### src/rtl/rock_speed_ramp.sv
// ============================================================================
// rock_speed_ramp : soft-start / soft-stop delay scheduler for the rocking
// motor clock divider.                                       rev 1.0
// ============================================================================
`default_nettype none

module rock_speed_ramp #(
  parameter int STEP     = 4,
  parameter int DWELL    = 8,
  parameter int SLOW_VAL = 255
) (
  input  logic       CLK,
  input  logic       Reset,
  input  logic       start,
  input  logic       stop,
  input  logic [7:0] target,
  input  logic       tick,
  output logic [7:0] delay_val,
  output logic       motor_en,
  output logic       at_speed,
  output logic       busy
);

  localparam logic [7:0] SLOW8      = 8'(SLOW_VAL);
  localparam logic [7:0] STEP8      = 8'(STEP);
  localparam logic [7:0] DWELL_LAST = 8'(DWELL - 1);

  typedef enum logic [1:0] {
    IDLE     = 2'd0,
    RAMP     = 2'd1,
    HOLD     = 2'd2,
    STOPPING = 2'd3
  } state_t;

  state_t     state, state_n;
  logic [7:0] tgt_q, tgt_n;
  logic [7:0] dwell_cnt, dwell_n;
  logic [7:0] delay_n;
  logic       motor_en_n, at_speed_n, busy_n;

  logic [7:0] tgt_clamp;
  logic [8:0] diff, sum;
  logic [7:0] stepped;

  always_comb begin
    tgt_clamp = (target > SLOW8) ? SLOW8 : target;
  end

  // One STEP toward tgt_q in 9 bits so borrow/carry saturate at the target.
  always_comb begin
    diff = {1'b0, delay_val} - {1'b0, STEP8};
    sum  = {1'b0, delay_val} + {1'b0, STEP8};
    if (delay_val > tgt_q) begin
      stepped = (diff[8] || (diff[7:0] < tgt_q)) ? tgt_q : diff[7:0];
    end else begin
      stepped = (sum > {1'b0, tgt_q}) ? tgt_q : sum[7:0];
    end
  end

  always_comb begin
    state_n    = state;
    tgt_n      = tgt_q;
    dwell_n    = dwell_cnt;
    delay_n    = delay_val;
    motor_en_n = motor_en;
    at_speed_n = at_speed;
    busy_n     = busy;

    case (state)
      IDLE: begin
        dwell_n = 8'd0;
        if (start && !stop) begin
          tgt_n      = tgt_clamp;
          motor_en_n = 1'b1;
          busy_n     = 1'b1;
          if (tgt_clamp == delay_val) begin
            state_n    = HOLD;
            at_speed_n = 1'b1;
          end else begin
            state_n = RAMP;
          end
        end
      end

      RAMP: begin
        if (stop) begin
          state_n    = STOPPING;
          tgt_n      = SLOW8;
          dwell_n    = 8'd0;
          at_speed_n = 1'b0;
        end else if (start) begin
          tgt_n   = tgt_clamp;
          dwell_n = 8'd0;
        end else if (delay_val == tgt_q) begin
          state_n    = HOLD;
          at_speed_n = 1'b1;
          dwell_n    = 8'd0;
        end else if (tick) begin
          if (dwell_cnt == DWELL_LAST) begin
            dwell_n = 8'd0;
            delay_n = stepped;
          end else begin
            dwell_n = dwell_cnt + 8'd1;
          end
        end
      end

      HOLD: begin
        dwell_n = 8'd0;
        if (stop) begin
          state_n    = STOPPING;
          tgt_n      = SLOW8;
          at_speed_n = 1'b0;
        end else begin
          // Target is tracked live here; any difference restarts the ramp.
          tgt_n = tgt_clamp;
          if (tgt_clamp != delay_val) begin
            state_n    = RAMP;
            at_speed_n = 1'b0;
          end else begin
            at_speed_n = 1'b1;
          end
        end
      end

      STOPPING: begin
        if (delay_val == SLOW8) begin
          state_n    = IDLE;
          motor_en_n = 1'b0;
          busy_n     = 1'b0;
          dwell_n    = 8'd0;
        end else if (tick) begin
          if (dwell_cnt == DWELL_LAST) begin
            dwell_n = 8'd0;
            delay_n = stepped;
          end else begin
            dwell_n = dwell_cnt + 8'd1;
          end
        end
      end

      default: begin
        state_n = IDLE;
      end
    endcase
  end

  always_ff @(posedge CLK) begin
    if (!Reset) begin
      state     <= IDLE;
      tgt_q     <= SLOW8;
      dwell_cnt <= 8'd0;
      delay_val <= SLOW8;
      motor_en  <= 1'b0;
      at_speed  <= 1'b0;
      busy      <= 1'b0;
    end else begin
      state     <= state_n;
      tgt_q     <= tgt_n;
      dwell_cnt <= dwell_n;
      delay_val <= delay_n;
      motor_en  <= motor_en_n;
      at_speed  <= at_speed_n;
      busy      <= busy_n;
    end
  end

endmodule

`default_nettype wire

### config.mk
export PLATFORM = ihp-sg13g2
export DESIGN_NAME = rock_speed_ramp
export DESIGN_NICKNAME = d
export VERILOG_FILES = /design/src/rtl/rock_speed_ramp.sv
export SDC_FILE = /design/constraint.sdc
export NUM_CORES = 1
export LEC_CHECK = 0
export BUFFER_PORTS_ARGS = -buffer_cell sg13g2_buf_4
export CAP_MARGIN = 25
export CORE_MARGIN = 22
export CORE_UTILIZATION = 61
export CTS_BUF_LIST = sg13g2_buf_16
export DETAILED_ROUTE_END_ITERATION = 6
export GPL_TIMING_DRIVEN = 0
export PLACE_DENSITY = 0.79
export SETUP_SLACK_MARGIN = 0.15
export SKIP_CTS_REPAIR_TIMING = 1
export SYNTH_ARGS = -nofsm -noshare
export SYNTH_HDL_FRONTEND = slang
export SYNTH_SLANG_ARGS = --single-unit
### constraint.sdc
create_clock -name CLK -period 2.1 [get_ports CLK]
set_input_delay 0.315 -clock CLK [delete_from_list [all_inputs] [get_ports CLK]]
set_output_delay 0.315 -clock CLK [all_outputs]
set_load 0.005 [all_outputs]
==> results of run 1 <==
-- sequential cells by signal, summed over array words and instances (netlist names) --
name / count
at_speed: 1
busy: 1
delay_val: 8
dwell_cnt: 8
state: 2
tgt_q: 8
-- worst max-delay path by stage --
stage                         to  slack, ns  depth (start not counted)
finish              delay_val[5]       0.26                         11
global route        delay_val[2]       0.14                         13
CTS                 delay_val[2]       0.04                         12
detailed placement  delay_val[2]       0.05                         12
global placement    delay_val[2]       0.40                         10
floorplan           delay_val[5]       0.64                         10
-- synthesized netlist by cell type --
| cell | number | area share, % |
|---|---|---|
| nand2b_1 | 22 | 4.7 |
| and4_1 | 2 | 0.68 |
| or2_1 | 5 | 1.1 |
| a221oi_1 | 4 | 1.4 |
| o21ai_1 | 33 | 7.0 |
| nand3b_1 | 2 | 0.60 |
| nor2b_1 | 17 | 3.6 |
| a21oi_1 | 28 | 6.0 |
| mux4_1 | 1 | 0.90 |
| nand2_1 | 23 | 3.9 |
| buf_8 | 3 | 1.7 |
| buf_16 | 1 | 1.1 |
| nor3_1 | 13 | 2.8 |
| and3_1 | 1 | 0.30 |
| nand3_1 | 11 | 2.3 |
| a21o_1 | 4 | 1.2 |
| xor2_1 | 7 | 2.4 |
| xnor2_1 | 17 | 5.8 |
| nor4_2 | 2 | 1.0 |
| nand4_1 | 7 | 1.8 |
| tiehi | 1 | 0.17 |
| nor2_1 | 33 | 5.6 |
| or3_1 | 1 | 0.30 |
| buf_4 | 2 | 0.68 |
| inv_1 | 14 | 1.8 |
| a21oi_2 | 1 | 0.34 |
| or4_1 | 1 | 0.34 |
| dfrbpq_1 | 28 | 32 |
| buf_1 | 10 | 1.7 |
| buf_2 | 4 | 0.85 |
| and2_1 | 1 | 0.21 |
| nor4_1 | 6 | 1.5 |
| mux2_1 | 5 | 2.1 |
| nand2_2 | 1 | 0.26 |
| a22oi_1 | 6 | 1.5 |
-- layout make-up --
cell class | instances | area share, %
repair buffers | 44 | 9.60
plain buffers | 20 | 4.91
multi-input cells | 254 | 49.2
clock buffers | 5 | 4.38
inverters | 14 | 1.47
tie cells | 28 | 3.93
flip-flops and latches | 28 | 26.5
-- power groups by stage --
| stage | Combinational [µW] | Clock [µW] | Sequential [µW] |
|---|---|---|---|
| 6_report | 236 | 493 | 725 |
| 3_3_place_gp | 202 | 0 | 729 |
| 2_1_floorplan | 147 | 0 | 725 |
| 5_1_grt | 257 | 520 | 727 |
| 4_1_cts | 211 | 503 | 725 |
| 3_5_place_dp | 210 | 0 | 730 |
-- critical path, delay by kind of cell (launching register included) --
kind	cells	cell delay, ns
AO/OA/AOI/OAI	4	0.55
XOR/XNOR	1	0.13
buffers and inverters	3	0.43
flip-flops	1	0.26
AND/OR/NAND/NOR	3	0.35
-- per-stage QoR --
step,utilization (%),hold WS [ns],cells,setup slack [ns],power (µW)
after floorplan,-,0.277,344,0.639,872
after global placement,72.1,0.289,365,0.399,931
final,78.5,0.303,393,0.260,1450
after detailed placement,73.7,0.298,380,0.0515,940
after global routing,78.5,0.315,393,0.140,1500
after CTS,77.2,0.307,385,0.0370,1440
-- logic make-up (layout without fill, tap and decap cells) --
| kind of cell | after synthesis | count (layout) | synth area share [%] |
|---|---|---|---|
| xor+xnor | 24 | 24 | 8.20 |
| buf+inv | 34 | 83 | 7.77 |
| simple gates | 148 | 148 | 31.1 |
| flops | 28 | 28 | 32.3 |
| compound gates | 76 | 76 | 17.5 |
| mux | 6 | 6 | 3.03 |
| other cells | 1 | 28 | 0.171 |
-- layer usage --
metal / vias to the layer above / global-route usage, % / routed length, µm
Metal4: 0 / 0.118 / 524
Metal1: 1242 / - / -
Metal2: 1058 / 18.1 / 4130
Metal5: - / 0 / 0
Metal3: 108 / 12.9 / 4080
==> results.py, run 1 <==
metrics = {
    "detailed_routing": {
        "dr.first_iter.drc_count": 187,
        "vias": 2408,
        "drt-wirelength-per-cell_um": 22.2,
        "ant_nets": 0,
        "viasPerCell": 6.13,
        "drcViolationCount": 0,
        "drt_wl_total_um": 8730,
        "first_pass_iters": 4,
    },
    "floorplanning": {
        "dieArea_um2": 16300,
        "placementRows": 21,
        "die_h_um": 127,
        "ios": 24,
        "core_area_um2": 6590,
        "fp.dieW_um": 127,
        "nWellTaps": 0,
        "start_util_pct": 64.5,
    },
    "cells_and_area": {
        "final_cell_mix": "o21ai_1, nor2_1, dfrbpq_1, tiehi",
        "regArea_um2": 1370,
        "final_cell_area_um2": 5180,
        "diodes": 0,
        "area_growth_pct": 21.8,
        "multi_input_area_um2": 2550,
        "num-nets-final": 408,
        "fillers": 301,
        "drive_above_1_share_pct": 12.0,
    },
    "synth": {
        "yosys_warnings": 1,
        "postSynthAreaPerCell_um2": 13.4,
        "netlist_instances": 317,
        "synth_seq_cells": 28,
        "netlist_area_um2": 4250,
        "synth_seq_area_share_pct": 32.3,
        "synth_cell_types": 35,
    },
    "critical_path": {
        "crit_path_cell_trace": "buf_4, buf_2, xor2_1, nor4_1, and2_1, a221oi_1, nand4_1, buf_2, a21o_1, a221oi_1, a21o_1",
        "critPathKind": "reg -> reg",
        "startpoint_type": "flop",
        "r2r-end": "delay_val[5]",
        "cp_slowest_stage_delay_ns": 0.26,
        "crit_path_start": "delay_val[4]",
        "worstPathRequired_ns": 2.12,
        "cp.arrival_ns": 1.86,
        "reg2reg_from": "delay_val[4]",
        "cp_slowest_cell": "dfrbpq_1",
        "regToRegSetupSlack_ns": 0.26,
        "r2r_cells": 11,
        "critPathCaptureType": "flop",
        "cp_max_fo": 8,
    },
    "place": {
        "dpl_cell_area_um2": 4860,
        "hpwl_um": 6920,
        "place.gp.congestion": 0.507,
        "port-buffer-count": 21,
    },
    "power_and_ir_drop": {
        "power.net_switching_uw": 284,
        "leakage_uw": 0.122,
        "power_frac_comb_pct": 16.2,
        "seqPwrFrac_pct": 49.9,
        "power.share.clock_pct": 33.9,
        "p_int_uw": 1170,
        "power_density_nw_per_um2": 281,
        "vdd_ir_drop_max_mv": 5.11,
        "p_sw_share_pct": 19.6,
    },
    "global_route": {
        "antenna_found_initial": 0,
        "grt_start_max_net_pins": 9,
        "first_global_vias": 2390,
        "grt_pass1_wl_um": 14100,
        "grt_usage_pct": 7.63,
        "grt-ovfl-total": 0,
    },
    "cts": {
        "cts_sinks": 28,
        "cts_buffer_depth": 2,
        "cts_tree": "done",
        "clk_latency_ns": 0.14,
        "clkTransAtPathRegs_ns": 0.02,
        "htreeDepth": 2,
        "cts_buffers": 5,
        "root_buffer": "buf_16",
    },
    "hold_path": {
        "min_from": "at_speed",
        "hold_path_depth": 2,
        "min_path_type": "reg -> reg",
        "holdPathEnd": "at_speed",
    },
    "timing": {
        "setup_viol": 0,
        "drv_fanout": 0,
        "slew_viol_final": 0,
        "hold_viol_final": 0,
        "worst_pin_slew_ns": 0.400,
        "fin_skew_ns": 0.00183,
        "fmax_mhz": 544,
        "rsz0062_at_grt": "no",
        "tns_ns": 0,
        "fin_crit_ns": 1.84,
        "period_share_pct": 87.6,
        "relSlewSlack_pct": 84.0,
    },
    "status": {
        "outcome": "finished clean",
    },
    "job": {
        "max_cap_viol_count": 0,
    },
}
No activity file was read; power rests on OpenSTA's default activity.
==> run 2, diff against run 1 <==
--- a/config.mk
+++ b/config.mk
@@ -8,11 +8,11 @@
 export BUFFER_PORTS_ARGS = -buffer_cell sg13g2_buf_4
 export CAP_MARGIN = 25
 export CORE_MARGIN = 22
-export CORE_UTILIZATION = 61
+export CORE_UTILIZATION = 40
 export CTS_BUF_LIST = sg13g2_buf_16
 export DETAILED_ROUTE_END_ITERATION = 6
 export GPL_TIMING_DRIVEN = 0
-export PLACE_DENSITY = 0.79
+export PLACE_DENSITY = 0.55
 export SETUP_SLACK_MARGIN = 0.15
 export SKIP_CTS_REPAIR_TIMING = 1
 export SYNTH_ARGS = -nofsm -noshare
==> run 2 against run 1 <==
  * Design area fell by 0.32%
  * Count of clock-buffer cells in the layout is the same
  * Register-to-register slack better by 0.03 ns
  * Non-clock buffer count is 3 lower
  * Worst hold slack worse by 0.011 ns
  * Power increased by 0.88%
  * Fmax grew 1.5%
  * First-iteration DRC count is 39% lower
  * Final cell count is 0.76% lower
  * Sequential share of layout area increased by 0.084 points
  * Clock power grew 4%
  * Via count down 2.4%
  * Largest cell class unchanged
==> results.py, run 2 (same netlist as run 1, synthesis figures left out) <==
metrics = {
    "status": {
        "outcome": "finished clean",
    },
    "power_and_ir_drop": {
        "power.net_switching_uw": 299,
        "p_sw_share_pct": 20.4,
        "power_density_nw_per_um2": 284,
        "p_int_uw": 1170,
        "seqPwrFrac_pct": 49.4,
        "power_frac_comb_pct": 15.7,
        "leakage_uw": 0.351,
        "vdd_ir_drop_max_mv": 3.57,
        "power.share.clock_pct": 35.0,
    },
    "timing": {
        "hold_ws_ns": 0.292,
        "fin_skew_ns": 0.00465,
        "setup_viol": 0,
        "worst_pin_slew_ns": 0.386,
        "hold_viol_final": 0,
        "period_share_pct": 86.3,
        "relSlewSlack_pct": 84.6,
        "fin_crit_ns": 1.81,
        "rsz0062_at_grt": "no",
        "fmax_mhz": 552,
        "slew_viol_final": 0,
        "tns_ns": 0,
        "finalWorstSetupSlack_ns": 0.288,
        "drv_fanout": 0,
    },
    "floorplanning": {
        "placementRows": 27,
        "nWellTaps": 0,
        "ios": 24,
        "core_area_um2": 10500,
        "die_h_um": 147,
        "start_util_pct": 40.6,
        "dieArea_um2": 21600,
        "fp.dieW_um": 147,
    },
    "place": {
        "hpwl_um": 7410,
        "place_ws_ns": 0.0833,
        "placed_cells": 380,
        "place.gp.congestion": 0.509,
        "port-buffer-count": 21,
    },
    "cells_and_area": {
        "drive_above_1_share_pct": 12.1,
        "num-nets-final": 405,
        "final_cell_mix": "o21ai_1, nor2_1, dfrbpq_1, tiehi, a21oi_1",
        "diodes": 0,
        "area_growth_pct": 21.4,
        "largestRegisters": "delay_val x8, dwell_cnt x8, tgt_q x8",
        "stdcell_count": 390,
    },
    "detailed_routing": {
        "drt-wirelength-per-cell_um": 24.1,
        "route.metal4.wl_um": 590,
        "first_pass_iters": 4,
        "vias": 2351,
        "dr.first_iter.drc_count": 115,
        "drcViolationCount": 0,
        "viasPerCell": 6.03,
        "wl_metal3_um": 4460,
        "drt_wl_total_um": 9410,
        "ant_nets": 0,
        "wl_metal2_um": 4310,
    },
    "global_route": {
        "grt_pass1_wl_um": 14800,
        "grt_usage_pct": 6.02,
        "first_global_vias": 2361,
        "antenna_found_initial": 0,
        "grt_start_max_net_pins": 9,
        "grt-ovfl-total": 0,
    },
    "hold_path": {
        "min_path_type": "reg -> reg",
    },
    "cts": {
        "cts_buffers": 5,
        "clk_latency_ns": 0.14,
        "cts_buffer_depth": 2,
        "root_buffer": "buf_16",
        "htreeDepth": 2,
        "cts_sinks": 28,
        "clkTransAtPathRegs_ns": 0.02,
        "cts_tree": "done",
    },
    "critical_path": {
        "critPathCaptureType": "flop",
        "regToRegSetupSlack_ns": 0.29,
        "cp_max_fo": 8,
        "critPathKind": "reg -> reg",
        "cp.arrival_ns": 1.83,
        "startpoint_type": "flop",
        "worstPathRequired_ns": 2.12,
    },
    "job": {
        "max_cap_viol_count": 0,
    },
}
## run 2: cell types whose count changed in the layout (fill, tap and decap cells not counted)
cell	change
buf_4	+1
buf_1	-3
buf_2	-1
## run 2: layout make-up
type	instances	area, µm²
clock buffers	5	227
flip-flops and latches	28	1370
multi-input cells	254	2550
inverters	14	76.2
tie cells	28	203
fillers	680	5320
repair buffers	41	481
plain buffers	20	254
## run 2: final timing paths
path	startpoint	endpoint	depth (start not counted)
worst min-delay path	at_speed	at_speed	2
worst max register to register	delay_val[7]	delay_val[0]	10
worst max-delay path	delay_val[7]	delay_val[0]	10
worst min register to register	at_speed	at_speed	2
## run 2: worst max-delay path, stage by stage (launching register included)
cell	delay [ns]
dfrbpq_1	0.20
buf_1	0.18
nand4_1	0.25
o21ai_1	0.27
nor2b_1	0.16
a221oi_1	0.11
buf_1	0.11
and4_1	0.08
buf_2	0.13
nand2_2	0.06
mux2_1	0.15
## run 2: metrics by stage
| step | instance area, µm² | power [µW] | utilization (%) |
|---|---|---|---|
| 6_report | 5160 | 1470 | 49.2 |
| 5_1_grt | 5160 | 1530 | 49.2 |
| 3_5_place_dp | 4860 | 943 | 46.4 |
| 3_3_place_gp | 4750 | 937 | 45.3 |
| 2_1_floorplan | 4450 | 872 | - |
| 4_1_cts | 5090 | 1460 | 48.5 |
## run 2: power groups by stage
stage          Sequential (µW)  Clock [µW]  Combinational [µW]
2_1_floorplan              725           0                 147
3_3_place_gp               729           0                 208
3_5_place_dp               729           0                 214
4_1_cts                    724         525                 215
5_1_grt                    726         548                 251
6_report                   724         512                 230
## run 2: routing by layer
layer	global-route usage, %	up-vias	share of wire [%]
Metal1	-	1235	-
Metal2	14.0	1041	46
Metal4	0.238	3	6.3
Metal3	10.3	72	47
Metal5	0	-	0.46
==> run 3, diff against run 2 <==
==> constraint.sdc (replaced) <==
create_clock -name CLK -period 2.06 [get_ports CLK]
set_input_delay 0.309 -clock CLK [delete_from_list [all_inputs] [get_ports CLK]]
set_output_delay 0.309 -clock CLK [all_outputs]
set_load 0.005 [all_outputs]
==> run 3 against run 2 <==
  * Count of clock-buffer cells in the layout did not move
  * Flip-flop and latch count unchanged
  * Fmax increased by 0.46%
  * Routed wire length is 0.38% higher
  * Global-route usage did not move
  * First-iteration DRC count is the same
  * Design area up 0.28%
  * Register-to-register slack worse by 0.03 ns
  * Worst hold slack improved by 0.0015 ns
==> results.py, run 3 (same netlist as run 1, synthesis figures left out) <==
metrics = {
    "critical_path": {
        "crit_path_cell_trace": "buf_8, buf_16, buf_1, xor2_1, nor2b_1, nand2b_1, a22oi_1, a21oi_2, a21oi_2, buf_8, mux2_1, o21ai_1",
        "critPathKind": "reg -> reg",
        "cp_slowest_cell": "xor2_1",
        "startpoint_type": "flop",
        "worstPathRequired_ns": 2.07,
        "cp_max_fo": 8,
        "critPathCaptureType": "flop",
        "reg2reg_from": "delay_val[3]",
        "cp_slowest_stage_delay_ns": 0.21,
        "regToRegSetupSlack_ns": 0.26,
        "cp.arrival_ns": 1.82,
        "crit_path_start": "delay_val[3]",
    },
    "detailed_routing": {
        "drt-wirelength-per-cell_um": 24.1,
        "drt_wl_total_um": 9450,
        "drcViolationCount": 0,
        "vias": 2372,
        "dr.first_iter.drc_count": 115,
        "first_pass_iters": 4,
        "viasPerCell": 6.05,
        "ant_nets": 0,
    },
    "power_and_ir_drop": {
        "p_sw_share_pct": 20.6,
        "power.net_switching_uw": 308,
        "power_density_nw_per_um2": 289,
        "p_int_uw": 1190,
        "power.share.clock_pct": 35.0,
        "leakage_uw": 0.350,
        "vdd_ir_drop_max_mv": 3.64,
        "power_frac_comb_pct": 15.7,
        "seqPwrFrac_pct": 49.3,
    },
    "place": {
        "port-buffer-count": 21,
        "hpwl_um": 7410,
        "place.gp.congestion": 0.509,
    },
    "timing": {
        "fmax_mhz": 554,
        "hold_ws_ns": 0.293,
        "fin_skew_ns": 0.00395,
        "fin_crit_ns": 1.80,
        "period_share_pct": 87.6,
        "drv_fanout": 0,
        "tns_ns": 0,
        "relSlewSlack_pct": 84.9,
        "hold_viol_final": 0,
        "slew_viol_final": 0,
        "rsz0062_at_grt": "yes",
        "worst_pin_slew_ns": 0.379,
        "setup_viol": 0,
    },
    "cells_and_area": {
        "diodes": 0,
        "final_cell_mix": "o21ai_1, nor2_1, dfrbpq_1, tiehi, a21oi_1",
        "drive_above_1_share_pct": 12.0,
        "num-nets-final": 407,
        "largestRegisters": "delay_val x8, dwell_cnt x8, tgt_q x8",
        "final_core_util_pct": 49.4,
        "area_growth_pct": 21.7,
    },
    "global_route": {
        "first_global_vias": 2361,
        "grt_pass1_wl_um": 14800,
        "antenna_found_initial": 0,
        "grt-ovfl-total": 0,
        "grt_start_max_net_pins": 9,
        "grt_usage_pct": 6.02,
    },
    "floorplanning": {
        "ios": 24,
        "nWellTaps": 0,
        "core_area_um2": 10500,
        "fp.dieW_um": 147,
        "die_h_um": 147,
        "dieArea_um2": 21600,
        "placementRows": 27,
        "start_util_pct": 40.6,
    },
    "cts": {
        "cts_buffer_depth": 2,
        "htreeDepth": 2,
        "root_buffer": "buf_16",
        "clk_latency_ns": 0.14,
        "cts_sinks": 28,
        "cts_buffers": 5,
        "cts_tree": "done",
        "clkTransAtPathRegs_ns": 0.03,
    },
    "hold_path": {
        "min_path_type": "reg -> reg",
        "min_from": "at_speed",
    },
    "job": {
        "max_cap_viol_count": 0,
    },
    "status": {
        "outcome": "finished clean",
    },
}
## run 3: changes by cell type in the layout (fill, tap and decap cells not counted)
cell	previous run	this run
buf_1	24	26
## run 3: layout make-up
| cell class | count | area, µm² |
|---|---|---|
| buffer | 20 | 254 |
| clock buffer | 5 | 227 |
| fill | 680 | 5310 |
| inverter | 14 | 76.2 |
| multi-input combinational | 254 | 2550 |
| sequential | 28 | 1370 |
| tie | 28 | 203 |
| timing repair buffer | 43 | 495 |
## run 3: path summary, 6_finish.rpt
kind	to	depth (start not counted)
min reg2reg	at_speed	2
min	at_speed	2
max reg2reg	delay_val[2]	12
max	delay_val[2]	12
## run 3: critical path: cells and delay by family, from the launching register on
family / cells / cell delay (ns)
compound gates: 4 / 0.47
buf+inv: 4 / 0.44
xor+xnor: 1 / 0.21
flops: 1 / 0.20
simple gates: 2 / 0.20
mux: 1 / 0.15
## run 3: through the flow
| stage | total power, µW | setup WS, ns | cell area, µm² | cells |
|---|---|---|---|---|
| 6_report | 1500 | 0.256 | 5170 | 392 |
| 5_1_grt | 1560 | 0.126 | 5170 | 392 |
| 4_1_cts | 1490 | 0.0211 | 5090 | 385 |
| 3_5_place_dp | 961 | 0.0433 | 4860 | 380 |
| 3_3_place_gp | 955 | 0.234 | 4750 | 365 |
| 2_1_floorplan | 889 | 0.599 | 4450 | 344 |
## run 3: power groups by stage
stage / registers, µW / logic (µW) / clock network (µW)
2_1_floorplan: 740 / 150 / 0
5_1_grt: 741 / 256 / 559
6_report: 738 / 235 / 524
3_3_place_gp: 743 / 212 / 0
3_5_place_dp: 743 / 218 / 0
4_1_cts: 738 / 219 / 535
## run 3: layer usage
metal   part of all wire [%]  track usage (%)  wire, µm
Metal5                     0                0         0
Metal2                    47             14.0      4420
Metal3                    48             10.3      4510
Metal4                   5.5            0.238       519
